File: src/rtl/uart_pkg.sv
// Shared UART definitions: transmit FSM states, line constants and a parity helper.
package uart_pkg;

  typedef enum logic [2:0] {
    TX_IDLE,
    TX_START,
    TX_DATA,
    TX_PARITY,
    TX_STOP
  } tx_state_t;

  localparam int   UART_CLKS_PER_BIT_DEFAULT = 868;
  localparam logic UART_IDLE_LEVEL           = 1'b1;

  // Parity over the low data_bits of data; odd=1 inverts even parity.
  function automatic logic data_parity(input logic [7:0] data, input int data_bits, input logic odd);
    logic p;
    p = odd;
    for (int i = 0; i < 8; i++) begin
      if (i < data_bits) p = p ^ data[i];
    end
    return p;
  endfunction

endpackage

File: src/rtl/uart_baud_counter.sv
// Bit-period timer: counts 0..CLKS_PER_BIT-1 and flags the last cycle of each bit.
module uart_baud_counter
  import uart_pkg::*;
#(
  parameter int CLKS_PER_BIT = UART_CLKS_PER_BIT_DEFAULT
) (
  input  logic clk,
  input  logic reset,
  input  logic clear,
  output logic bit_end
);

  localparam int CNT_W = $clog2(CLKS_PER_BIT);
  localparam logic [CNT_W-1:0] LAST = CNT_W'(CLKS_PER_BIT - 1);

  generate
    if (CLKS_PER_BIT < 2) begin : g_bad_clks
      $error("uart_baud_counter: CLKS_PER_BIT must be >= 2");
    end
  endgenerate

  logic [CNT_W-1:0] count;

  always_ff @(posedge clk or posedge reset) begin
    if (reset) begin
      count <= '0;
    end else if (clear || bit_end) begin
      count <= '0;
    end else begin
      count <= count + CNT_W'(1);
    end
  end

  assign bit_end = (count == LAST);

endmodule

File: src/rtl/uart_tx_shifter.sv
// UART transmit serializer: frames the held data byte onto tx_serial with its own baud timing.
module uart_tx_shifter
  import uart_pkg::*;
#(
  parameter int CLKS_PER_BIT = UART_CLKS_PER_BIT_DEFAULT,
  parameter int DATA_BITS    = 8,
  parameter int PARITY_EN    = 0,
  parameter int PARITY_ODD   = 0,
  parameter int STOP_BITS    = 1
) (
  input  logic       clk,
  input  logic       reset,
  input  logic       tx_start,
  input  logic [7:0] tx_data,
  output logic       tx_busy,
  output logic       tx_serial,
  output logic       tx_done
);

  generate
    if (CLKS_PER_BIT < 2) begin : g_bad_clks
      $error("uart_tx_shifter: CLKS_PER_BIT must be >= 2");
    end
    if (DATA_BITS < 5 || DATA_BITS > 8) begin : g_bad_data
      $error("uart_tx_shifter: DATA_BITS must be 5..8");
    end
    if (PARITY_EN != 0 && PARITY_EN != 1) begin : g_bad_pen
      $error("uart_tx_shifter: PARITY_EN must be 0 or 1");
    end
    if (PARITY_ODD != 0 && PARITY_ODD != 1) begin : g_bad_podd
      $error("uart_tx_shifter: PARITY_ODD must be 0 or 1");
    end
    if (STOP_BITS != 1 && STOP_BITS != 2) begin : g_bad_stop
      $error("uart_tx_shifter: STOP_BITS must be 1 or 2");
    end
  endgenerate

  localparam logic [2:0] LAST_DATA = 3'(DATA_BITS - 1);
  localparam logic       LAST_STOP = 1'(STOP_BITS - 1);
  localparam logic       ODD       = (PARITY_ODD != 0);

  tx_state_t  state;
  logic [2:0] bit_cnt;
  logic       stop_cnt;
  logic [7:0] shift_reg;
  logic       parity_bit;
  logic       bit_end;
  logic       baud_clear;

  // Holding the counter at zero while idle makes the start bit a full period.
  assign baud_clear = (state == TX_IDLE);

  uart_baud_counter #(
    .CLKS_PER_BIT(CLKS_PER_BIT)
  ) u_baud (
    .clk    (clk),
    .reset  (reset),
    .clear  (baud_clear),
    .bit_end(bit_end)
  );

  always_ff @(posedge clk or posedge reset) begin
    if (reset) begin
      state      <= TX_IDLE;
      tx_serial  <= UART_IDLE_LEVEL;
      tx_busy    <= 1'b0;
      tx_done    <= 1'b0;
      bit_cnt    <= '0;
      stop_cnt   <= 1'b0;
      shift_reg  <= '0;
      parity_bit <= 1'b0;
    end else begin
      tx_done <= 1'b0;
      case (state)
        TX_IDLE: begin
          tx_serial <= UART_IDLE_LEVEL;
          tx_busy   <= 1'b0;
          if (tx_start) begin
            state     <= TX_START;
            tx_busy   <= 1'b1;
            tx_serial <= 1'b0;
          end
        end
        TX_START: begin
          // The data register is stable by now; capture it and its parity together.
          if (bit_end) begin
            state      <= TX_DATA;
            shift_reg  <= tx_data;
            parity_bit <= data_parity(tx_data, DATA_BITS, ODD);
            tx_serial  <= tx_data[0];
            bit_cnt    <= '0;
          end
        end
        TX_DATA: begin
          if (bit_end) begin
            if (bit_cnt == LAST_DATA) begin
              if (PARITY_EN != 0) begin
                state     <= TX_PARITY;
                tx_serial <= parity_bit;
              end else begin
                state     <= TX_STOP;
                tx_serial <= UART_IDLE_LEVEL;
                stop_cnt  <= 1'b0;
              end
            end else begin
              bit_cnt   <= bit_cnt + 3'd1;
              shift_reg <= shift_reg >> 1;
              tx_serial <= shift_reg[1];
            end
          end
        end
        TX_PARITY: begin
          if (bit_end) begin
            state     <= TX_STOP;
            tx_serial <= UART_IDLE_LEVEL;
            stop_cnt  <= 1'b0;
          end
        end
        TX_STOP: begin
          if (bit_end) begin
            if (stop_cnt == LAST_STOP) begin
              state   <= TX_IDLE;
              tx_busy <= 1'b0;
              tx_done <= 1'b1;
            end else begin
              stop_cnt <= stop_cnt + 1'b1;
            end
          end
        end
        default: begin
          state     <= TX_IDLE;
          tx_serial <= UART_IDLE_LEVEL;
          tx_busy   <= 1'b0;
        end
      endcase
    end
  end

endmodule

File: config.mk
export PLATFORM = ihp-sg13g2
export DESIGN_NAME = uart_tx_shifter
export DESIGN_NICKNAME = d
export VERILOG_FILES = /design/src/rtl/uart_pkg.sv /design/src/rtl/uart_baud_counter.sv /design/src/rtl/uart_tx_shifter.sv
export SDC_FILE = /design/constraint.sdc
export NUM_CORES = 1
export LEC_CHECK = 0
export BUFFER_PORTS_ARGS = -buffer_cell sg13g2_buf_4
export CAP_MARGIN = 15
export CORE_UTILIZATION = 52
export DETAILED_ROUTE_END_ITERATION = 7
export PLACE_DENSITY = 0.73
export SLEW_MARGIN = 10
export SYNTH_ARGS = -nofsm -noshare
export SYNTH_HDL_FRONTEND = slang
export SYNTH_SLANG_ARGS = --single-unit
File: constraint.sdc
create_clock -name clk -period 1.2 [get_ports clk]
set_clock_uncertainty 0.1 [all_clocks]
set_input_delay 0.24 -clock clk [delete_from_list [all_inputs] [get_ports clk]]
set_output_delay 0.24 -clock clk [all_outputs]
set_load 0.03 [all_outputs]
# After elaboration in Yosys (flattened, before gate mapping)
# Index checks and enable logic that the tools add are counted.
# word_totals
latchBits,0
mem_bits_rw,0
rom_bits,0
in_bits,11
mem_count,0
word_cells,73
ff_bits,28
# op_classes
n_reduce_logical,10
mux,36
addsub,3
n_lt_le_gt_ge,0
shift,0
eq_ne,14
multipliers,0
bitwise_logic,2
div_mod_pow,0
# op_table
op,count
two-way mux 3 bit,10
two-way mux 8 bit,3
two-way mux 1 bit,16
one-hot mux 8 bit (2 select lines),1
one-hot mux 3 bit (5 select lines),1
"adder 10 x 1 -> 10 bit, second input constant",1
"== test 10 bit, second input constant",1
two-way mux 10 bit,1
"inequality test 2 x 1 -> 1 bit, second input constant",4
"inequality test 2 bit, second input constant",4
AND reduction 4 bit,2
AND reduction 7 bit,1
"== test 3 x 2 -> 1 bit, second input constant",2
"== test 3 bit, second input constant",2
one-hot mux 1 bit (3 select lines),2
one-hot mux 3 bit (2 select lines),1
one-hot mux 1 bit (5 select lines),1
AND reduction 5 bit,1
"adder 3 x 1 -> 3 bit, second input constant",1
"== test 3 x 1 -> 1 bit, second input constant",1
logical NOT 3 bit,1
AND reduction 3 bit,1
nonzero test 3 bit,1
OR reduction 3 bit,1
4 further kinds,5

# Depth between registers and ports, before layout
# Gate-level depths: netlist (run 1).
# depth
depth_word,4
depth_mapped,7
depth_no_buf,5

# Cells and area by module
# From an unflattened synthesis (run 1), not the netlist that was laid out.
# hier_totals
cells_unflattened,143
hier_area_um2,2549.2
# modules_own_cells
module,seq_area_each_um2,cells_each,n_inst,area_per_inst_um2
uart_tx_shifter,783.8,88,1,1587.6
uart_baud_counter,489.9,55,1,961.6

# Worst setup path after synthesis (run 1)
# OpenSTA, ideal clock, no wires.
# synth_path
kind,flip-flop to flip-flop
from,reg u_baud.count[1]
to,reg shift_reg[7]
setup_ns,0.117
required_time_ns,0.983
period_less_slack_ns,1.305
t_arrival_ns,1.088
path_stages_with_launch,7
slack_ns,-0.105
cell_sequence,dfrbpq_1 -> nand4_1 -> nor4_2 -> and3_1 -> buf_8 -> and3_1 -> a21o_1
# synth_between
elab_chain_len,3
# synth_lines
item,line_no,text
from (decl),uart_baud_counter.sv:22,logic [CNT_W-1:0] count;
from (signal assigned),uart_baud_counter.sv:30,count <= count + CNT_W'(1);
== test 10 bit *,uart_baud_counter.sv:34,assign bit_end = (count == LAST);
inequality test 2 x 1 -> 1 bit (no line),n/a,
AND reduction 4 bit (no line) *,n/a,
to (signal assigned),uart_tx_shifter.sv:88,shift_reg <= tx_data;
to (signal assigned),uart_tx_shifter.sv:107,shift_reg <= shift_reg >> 1;
to (decl),uart_tx_shifter.sv:45,logic [7:0] shift_reg;
# Every way passes the cells marked *; elsewhere a longest branch is shown, timed or not.
# A chain may end at the register's enable or synchronous reset.

# Final worst setup path (run 1)
# layout_path
from,reg u_baud.count[0]
to,reg shift_reg[7]
# The elaborated chain is that of the path after synthesis.

==> flow_metrics.py, run 1 <==
metrics = {
    "run_status": {
        "status": "finished with violations",
        "violations": "negative setup slack",
    },
    "routing": {
        "dr.first_iter.drc_count": 57,
        "num_vias": 999,
        "drc": 0,
        "wl_per_cell_um": 21.6,
        "wl_metal4_um": 81,
        "drt_pass1_iterations": 4,
        "drt_wl_total_um": 3770,
        "wl_metal3_um": 1680,
        "ant_nets": 0,
        "via_per_inst": 5.74,
        "wl_metal2_um": 2000,
    },
    "yosys": {
        "synth_flop_cell": "dfrbpq_1",
        "synth_top_area_frac": 0.534,
        "yosys_warnings": 1,
        "yosys.area.top_type": "dfrbpq_1",
        "ys_seq_area_frac": 0.534,
        "syn-num-nets": 138,
        "synth.area.top_cells": "dfrbpq_1 (53%), mux2_1 (5.3%), nor2_1 (4.6%), o21ai_1 (4.6%), mux2_2 (4.2%)",
        "synth.avg_cell_area_um2": 18.8,
        "syn_inst": 127,
        "yosysMostFrequentCell": "dfrbpq_1",
        "ys_types": 28,
        "ys_ff_latch": 26,
        "synth_area_mm2": 0.00238,
        "ys_top_cells_by_count": "dfrbpq_1 (26), nor2_1 (15), o21ai_1 (12)",
    },
    "floorplanning": {
        "fp-row-count": 17,
        "die-area_mm2": 0.0105,
        "coreArea_mm2": 0.00432,
        "initial_core_util": 0.552,
        "io_pins": 14,
        "nWellTaps": 0,
        "fp.dieW_um": 103,
        "die_h_um": 103,
    },
    "placement": {
        "hpwl_um": 2730,
        "place_congestion": 0.500,
        "port_buffers": 13,
        "dp_cells": 157,
    },
    "clock_tree": {
        "cts.sinks": 26,
        "cts_tree": "done",
        "clk_path_buf_depth": 2,
        "cts-htree-levels": 2,
        "cts-root-buf": "buf_2",
        "clkTransAtPathRegs_ns": 0.07,
        "insertion_delay_ns": 0.21,
        "cts_made_buffers": 5,
    },
    "worst_hold_path": {
        "hold_start": "tx_start",
        "holdPathStages": 3,
        "worstHoldPathType": "input pin to register",
        "hold_end": "tx_busy",
    },
    "critical_path": {
        "regToRegSetupSlack_ns": -0.1,
        "path_class": "register to register",
        "crit_arrival_ns": 1.29,
        "startpoint_type": "register",
        "crit-reg2reg-launch": "u_baud.count[0]",
        "path_max_fanout": 8,
        "rr_endpoint": "shift_reg[7]",
        "r2r_cells": 7,
        "critPathCaptureType": "register",
        "worst_ep_required_time_ns": 1.20,
    },
    "run": {
        "maxCapViolCount": 0,
    },
    "sta": {
        "hold_ws_ns": 0.130,
        "slew_headroom": 0.898,
        "setup-violations-final": 20,
        "drv_slew": 0,
        "finalCritPeriodShare": 1.08,
        "final-hold-violation-count": 0,
        "fmax_ghz": 0.772,
        "fanout_violations": 0,
        "worst_pin_slew_ns": 0.256,
        "tns_ns": -1.06,
        "period_needed_ns": 1.30,
        "rsz0062_at_grt": "true",
        "fin_ws_ns": -0.0952,
    },
    "power_and_ir_drop": {
        "total_power_w": 0.00144,
        "p_sw_w": 0.000187,
        "leakagePower_nw": 106,
        "clkPwrFrac": 0.179,
        "power_frac_seq": 0.793,
        "vdd.ir_drop.worst_uv": 4150,
        "p_per_area_mw_per_mm2": 496,
        "p_int_w": 0.00126,
        "switching_share": 0.129,
        "p_comb_frac": 0.027,
    },
    "grt": {
        "grt_first_pass_wirelength_um": 6290,
        "busiest_layer": "Metal2",
        "grt_use_metal3": 0.0829,
        "globalRoute.totalOverflow": 0,
        "metal4_usage": 0.00232,
        "antenna_found_initial": 0,
        "grt.total_usage": 0.0545,
        "grt_pass1_vias": 1068,
        "grt_max_degree": 9,
        "grtUsagemetal2": 0.141,
    },
    "finish": {
        "largest_reg_flops": 10,
        "finalNonFillerCells": 174,
        "diodes": 0,
        "fin_nets": 185,
        "area_growth_pct": 21.8,
        "drive_gt1_frac": 0.282,
    },
}
## final cells by class
class | instances | area (um^2)
fillers | 211 | 1410
repair buffers | 45 | 479
clock buffers | 5 | 45.4
multi-input cells | 92 | 1070
inverters | 4 | 21.8
clock inverters | 2 | 10.9
flip-flops and latches | 26 | 1280
## metal layers
metal | vias to the layer above | share of wire
Metal5 | - | 0
Metal3 | 20 | 0.45
Metal4 | 0 | 0.022
Metal1 | 545 | -
Metal2 | 434 | 0.53
## timing repair
action                                  CTS  global route
resized for setup                         1            17
endpoints found under the setup margin   13            25
setup buffers                             9             5
pin swaps                                 1            17
hold buffers                              0             0
## cell families after synthesis
| kind of cell | share of synthesized area |
|---|---|
| AOI/OAI and AO/OA | 0.0730 |
| xor gates and xnor gates | 0.0548 |
| buffers and inverters | 0.0381 |
| DFF | 0.534 |
| muxes | 0.0951 |
| and+or+nand+nor | 0.205 |
## cells in the final DEF, fill, tap and decap left out, types with 7 or more instances in the layout
cell	Yosys	final
dfrbpq_1	26	23
o21ai_1	12	12
buf_2	0	10
buf_1	3	24
nand2_1	8	7
mux2_1	7	7
nor2_2	0	9
buf_4	0	13
## worst max-delay path, cell delays in order, from the launching register on
cell      delay (ns)
dfrbpq_2        0.21
nand4_1         0.17
nor4_2          0.19
buf_1           0.12
and3_1          0.12
buf_8           0.09
and3_1          0.11
a21o_1          0.07
## worst max path at each step
stage                    startpoint            to  slack (ns)  cells past startpoint
floorplan           u_baud.count[0]  shift_reg[1]       -0.04                      5
CTS                 u_baud.count[5]  shift_reg[7]       -0.07                      7
finish              u_baud.count[0]  shift_reg[7]        -0.1                      7
global placement    u_baud.count[6]    bit_cnt[1]        0.03                      6
detailed placement  u_baud.count[6]    bit_cnt[2]       -0.10                      6
global route        u_baud.count[6]    bit_cnt[0]       -0.18                      7
## per-stage QoR
stage | setup WS (ns) | instance area (um^2) | util
global placement | 0.0283 | 2690 | 0.622
finish | -0.0952 | 2900 | 0.673
detailed placement | -0.102 | 2690 | 0.622
global route | -0.182 | 2900 | 0.673
floorplan | -0.0387 | 2390 | -
CTS | -0.0666 | 2820 | 0.654
## power by group through the flow
stage,Clock [W],Sequential [W],Combinational (W)
2_1_floorplan,0,0.00117,0.0000151
3_3_place_gp,0,0.00117,0.0000384
3_5_place_dp,0,0.00117,0.0000396
4_1_cts,0.000266,0.00114,0.0000397
5_1_grt,0.000304,0.00114,0.0000434
6_report,0.000259,0.00114,0.0000395
Power figures use the tool's default switching activity.
==> inputs of run 2 (changes only) <==
--- a/config.mk
+++ b/config.mk
@@ -9,6 +9,7 @@
 export CAP_MARGIN = 15
 export CORE_UTILIZATION = 52
 export DETAILED_ROUTE_END_ITERATION = 7
+export MAX_ROUTING_LAYER = Metal4
 export PLACE_DENSITY = 0.73
 export SLEW_MARGIN = 10
 export SYNTH_ARGS = -nofsm -noshare
==> run 2 against run 1 <==
- the run still ends with negative setup slack unresolved
- non-clock buffer count unchanged
- combinational power is essentially flat
- fmax hardly changed
- sequential share of layout area stayed put
- register-to-register slack barely moved
- die area stayed put
- core utilization did not move
- total power about the same
- count of clock-buffer cells in the layout did not move
- global-route usage rose by 2.2 points
- critical path depth stayed put
- worst setup slack barely moved
- critical endpoint unchanged
==> flow_metrics.py, run 2 (synthesis gave the netlist of run 1 again) <==
metrics = {
    "routing": {
        "wl_metal2_um": 1930,
        "drt_wl_total_um": 3810,
        "dr.first_iter.drc_count": 56,
        "top_layer": "Metal4",
        "drt_pass1_iterations": 4,
        "via_per_inst": 5.80,
        "num_vias": 1009,
        "ant_nets": 0,
        "wl_metal3_um": 1680,
        "wl_metal4_um": 198,
        "wl_per_cell_um": 21.9,
        "drc": 0,
    },
    "finish": {
        "multiInputGateArea_mm2": 0.00107,
        "largest_reg_flops": 10,
        "finalNonFillerCells": 174,
        "fin_nets": 185,
        "fillCellCount": 211,
        "seq_area_mm2": 0.00128,
        "fin_util": 0.673,
        "diodes": 0,
        "area_growth_pct": 21.8,
        "drive_gt1_frac": 0.282,
        "final_common_cell": "buf_1",
        "layout_common_cells": "buf_1 (24), dfrbpq_1 (23), buf_4 (13)",
    },
    "sta": {
        "period_needed_ns": 1.30,
        "finalCritPeriodShare": 1.08,
        "fmax_ghz": 0.772,
        "fanout_violations": 0,
        "slew_headroom": 0.898,
        "hold_ws_ns": 0.131,
        "final-hold-violation-count": 0,
        "fin_ws_ns": -0.0950,
        "rsz0062_at_grt": "true",
        "drv_slew": 0,
        "worst_pin_slew_ns": 0.255,
        "setup-violations-final": 20,
    },
    "grt": {
        "grt_pass1_vias": 1073,
        "grt_max_degree": 9,
        "antenna_found_initial": 0,
        "grt.total_usage": 0.0764,
        "grt_first_pass_wirelength_um": 6290,
        "globalRoute.totalOverflow": 0,
    },
    "clock_tree": {
        "clk_path_buf_depth": 2,
        "cts-root-buf": "buf_2",
        "cts_tree": "done",
        "cts.sinks": 26,
        "cts_made_buffers": 5,
        "cts-htree-levels": 2,
        "clkTransAtPathRegs_ns": 0.07,
        "insertion_delay_ns": 0.20,
    },
    "power_and_ir_drop": {
        "leakagePower_nw": 106,
        "p_per_area_mw_per_mm2": 496,
        "vdd.ir_drop.worst_uv": 4160,
    },
    "critical_path": {
        "crit_start": "u_baud.count[5]",
        "path_class": "register to register",
        "crit_arrival_ns": 1.29,
        "path_max_fanout": 8,
        "crit-reg2reg-launch": "u_baud.count[5]",
        "critPathCaptureType": "register",
        "worst_ep_required_time_ns": 1.20,
        "startpoint_type": "register",
    },
    "floorplanning": {
        "io_pins": 14,
        "die-area_mm2": 0.0105,
        "die_h_um": 103,
        "fp.dieW_um": 103,
        "nWellTaps": 0,
        "initial_core_util": 0.552,
        "coreArea_mm2": 0.00432,
        "fp-row-count": 17,
    },
    "placement": {
        "port_buffers": 13,
        "dp_cells": 157,
        "place_congestion": 0.626,
        "dp_slack_ns": -0.102,
        "hpwl_um": 2730,
    },
    "run": {
        "maxCapViolCount": 0,
    },
    "worst_hold_path": {
        "worstHoldPathType": "input pin to register",
        "hold_start": "tx_start",
    },
    "run_status": {
        "status": "finished with violations",
        "violations": "negative setup slack",
    },
}
[run 2: cell counts in the layout (fill, tap and decap cells not counted)]
No cell type changed its count.
[run 2: metrics by stage]
stage	power, W	setup TNS [ns]	area, um^2
after floorplan	0.00118	-0.237	2390
after global placement	0.00121	0	2690
after detailed placement	0.00121	-0.373	2690
after CTS	0.00145	-0.540	2820
after global routing	0.00149	-2.76	2900
final	0.00144	-0.995	2900
[run 2: final timing paths]
kind	cells past startpoint	to	slack [ns]
max in group asynchronous	3	state[0]	0.45
worst max register to register	7	shift_reg[7]	-0.1
worst max-delay path	7	shift_reg[7]	-0.1
worst min-delay path	3	tx_busy	0.13
min in group asynchronous	2	u_baud.count[5]	0.22
worst min register to register	1	tx_serial	0.22
[run 2: report_power, final]
part | switching [W] | internal [W]
clock | 0.000169 | 0.0000887
combinational | 0.0000168 | 0.0000227
sequential | 0 | 0.00114
[run 2: worst max-delay path, cell delays in order, from the launching register on]
cell and delay (ns):
dfrbpq_2 0.20, nand4_1 0.18, nor4_2 0.19, buf_1 0.11
and3_1 0.13, buf_8 0.10, and3_1 0.11, a21o_1 0.07
[run 2: area by class of cell]
type	count	share of cell area
inverters	4	0.00750
clock buffers	5	0.0156
multi-input cells	92	0.368
flip-flops and latches	26	0.440
clock inverters	2	0.00375
repair buffers	45	0.165
[run 2: metal layers]
layer / GRT usage / up-vias
Metal5: - / -
Metal4: 0.00232 / 0
Metal3: 0.0825 / 19
Metal2: 0.142 / 447
Metal1: - / 543
[run 2: timing repair]
action | in CTS | in global routing
resized for setup | 1 | 17
hold buffers | 0 | 0
setup endpoints to repair | 13 | 25
pin swaps | 1 | 17
setup buffers | 9 | 5
endpoints found under the hold margin | 0 | 0
==> inputs of run 3 (changes only) <==
--- a/config.mk
+++ b/config.mk
@@ -7,10 +7,13 @@
 export LEC_CHECK = 0
 export BUFFER_PORTS_ARGS = -buffer_cell sg13g2_buf_4
 export CAP_MARGIN = 15
-export CORE_UTILIZATION = 52
+export CELL_PAD_IN_SITES_DETAIL_PLACEMENT = 2
+export CELL_PAD_IN_SITES_GLOBAL_PLACEMENT = 2
+export CORE_ASPECT_RATIO = 1.25
+export CORE_UTILIZATION = 36
 export DETAILED_ROUTE_END_ITERATION = 7
 export MAX_ROUTING_LAYER = Metal4
-export PLACE_DENSITY = 0.73
+export PLACE_DENSITY = 0.72
 export SLEW_MARGIN = 10
 export SYNTH_ARGS = -nofsm -noshare
 export SYNTH_HDL_FRONTEND = slang
==> run 3 against run 2 <==
- the flow still finishes with violations (negative setup slack)
- cell area grew 1.5%
- wire length increased by 24%
- count of clock-buffer cells in the layout grew 1
- flip-flop and latch count unchanged
- core utilization fell by 20 points
- register-to-register slack better by 0.03 ns
- final cell count is 1.7% higher
- die area is 29% higher
- critical path depth is the same
- worst hold slack better by 0.0029 ns
- via count grew 2.1%
- combinational power rose by 3%
- critical path type unchanged
- largest power group unchanged
- highest routed layer unchanged
==> flow_metrics.py, run 3 (synthesis gave the netlist of run 1 again) <==
metrics = {
    "run_status": {
        "status": "finished with violations",
        "violations": "negative setup slack",
    },
    "clock_tree": {
        "clkTransAtPathRegs_ns": 0.05,
        "cts_made_buffers": 5,
        "cts.sinks": 26,
        "cts_tree": "done",
        "cts-root-buf": "buf_4",
        "cts-htree-levels": 2,
        "clk_path_buf_depth": 2,
        "insertion_delay_ns": 0.20,
        "cts_hold_buf": 0,
    },
    "sta": {
        "fin_ws_ns": -0.0648,
        "worst_pin_slew_ns": 0.216,
        "finalCritPeriodShare": 1.05,
        "period_needed_ns": 1.26,
        "fmax_ghz": 0.791,
        "final-hold-violation-count": 0,
        "fanout_violations": 0,
        "rsz0062_at_grt": "true",
        "tns_ns": -0.869,
        "setup-violations-final": 21,
        "hold_ws_ns": 0.134,
        "drv_slew": 0,
        "slew_headroom": 0.914,
    },
    "floorplanning": {
        "io_pins": 14,
        "nWellTaps": 0,
        "fp.dieW_um": 108,
        "initial_core_util": 0.378,
        "fp-row-count": 23,
        "die-area_mm2": 0.0136,
        "coreArea_mm2": 0.00630,
        "die_h_um": 126,
    },
    "finish": {
        "fin_util": 0.468,
        "final_common_cell": "buf_1",
        "diodes": 0,
        "area_growth_pct": 23.7,
        "layout_common_cells": "buf_1 (26), dfrbpq_1 (22), buf_4 (19)",
        "drive_gt1_frac": 0.271,
        "fin_nets": 187,
        "fin_area_mm2": 0.00295,
        "largest_reg_flops": 10,
        "fillCellCount": 406,
        "finalNonFillerCells": 177,
    },
    "power_and_ir_drop": {
        "p_per_area_mw_per_mm2": 528,
        "vdd.ir_drop.worst_uv": 2270,
        "leakagePower_nw": 221,
    },
    "grt": {
        "antenna_found_initial": 0,
        "grt.total_usage": 0.0683,
        "grt_first_pass_wirelength_um": 7400,
        "grt_max_degree": 9,
        "globalRoute.totalOverflow": 0,
        "grt_pass1_vias": 1172,
    },
    "routing": {
        "wl_per_cell_um": 26.6,
        "drt_pass1_iterations": 4,
        "via_per_inst": 5.82,
        "num_vias": 1030,
        "drc": 0,
        "dr.first_iter.drc_count": 31,
        "drt_wl_total_um": 4710,
        "ant_nets": 0,
    },
    "placement": {
        "place_congestion": 0.576,
        "port_buffers": 13,
        "hpwl_um": 3480,
        "placed_cell_area_mm2": 0.00271,
        "dp_cells": 158,
    },
    "critical_path": {
        "regToRegSetupSlack_ns": -0.06,
        "path_max_fanout": 4,
        "critPathCaptureType": "register",
        "path_class": "register to register",
        "worst_ep_required_time_ns": 1.18,
        "startpoint_type": "register",
        "crit_arrival_ns": 1.25,
    },
    "run": {
        "maxCapViolCount": 0,
    },
    "worst_hold_path": {
        "worstHoldPathType": "input pin to register",
    },
}
==> run 3: changes by cell type in the layout (fill, tap and decap cells not counted), moves of 2 or more <==
cell | previous run | this run
nor2_2 | 9 | 7
buf_1 | 24 | 26
buf_2 | 10 | 5
buf_4 | 13 | 19
nor2_1 | 6 | 8
==> run 3: cell type report <==
cell class | count | area, um^2 | area share
Timing Repair Buffer | 47 | 501 | 0.170
Multi-Input combinational cell | 92 | 1050 | 0.358
Sequential cell | 26 | 1280 | 0.434
Inverter | 4 | 21.8 | 0.00738
Clock buffer | 6 | 79.8 | 0.0271
Clock inverter | 2 | 10.9 | 0.00369
==> run 3: path summary, 6_finish.rpt <==
path,startpoint,to,cells past startpoint
worst min-delay path,tx_start,state[0],3
worst max-delay path,u_baud.count[1],bit_cnt[2],7
worst min register to register,shift_reg[4],shift_reg[4],1
max in group asynchronous,reset,u_baud.count[6],3
worst max register to register,u_baud.count[1],bit_cnt[2],7
min in group asynchronous,reset,u_baud.count[7],2
==> run 3: through the flow <==
stage	power, W	setup slack [ns]
global route	0.00161	-0.136
global placement	0.00121	-0.00513
detailed placement	0.00121	-0.0652
floorplan	0.00118	-0.0387
CTS	0.00157	0.00164
finish	0.00156	-0.0648
==> run 3: routing by layer <==
metal / routed length, um / track usage
Metal3: 1630 / 0.0657
Metal5: 0 / -
Metal2: 3060 / 0.140
Metal4: 14 / 0
==> run 3: timing repair <==
item	4_1_cts	5_1_grt
gates resized for setup	3	12
setup buffers	3	9
pin swaps	2	17
endpoints found under the setup margin	6	21
==> run 3: where the power goes <==
part	total, W	internal (W)	switching, W
clock network	0.000366	0.000169	0.000197
registers	0.00115	0.00115	0
logic	0.0000406	0.0000231	0.0000175
total	0.00156	0.00134	0.000215
==> run 3: worst max-delay path, stage by stage (launching register included) <==
cell	delay (ns)
dfrbpq_2	0.20
nand4_1	0.16
nor4_2	0.22
buf_2	0.14
nand3_1	0.07
buf_4	0.10
o21ai_1	0.10
o21ai_1	0.06
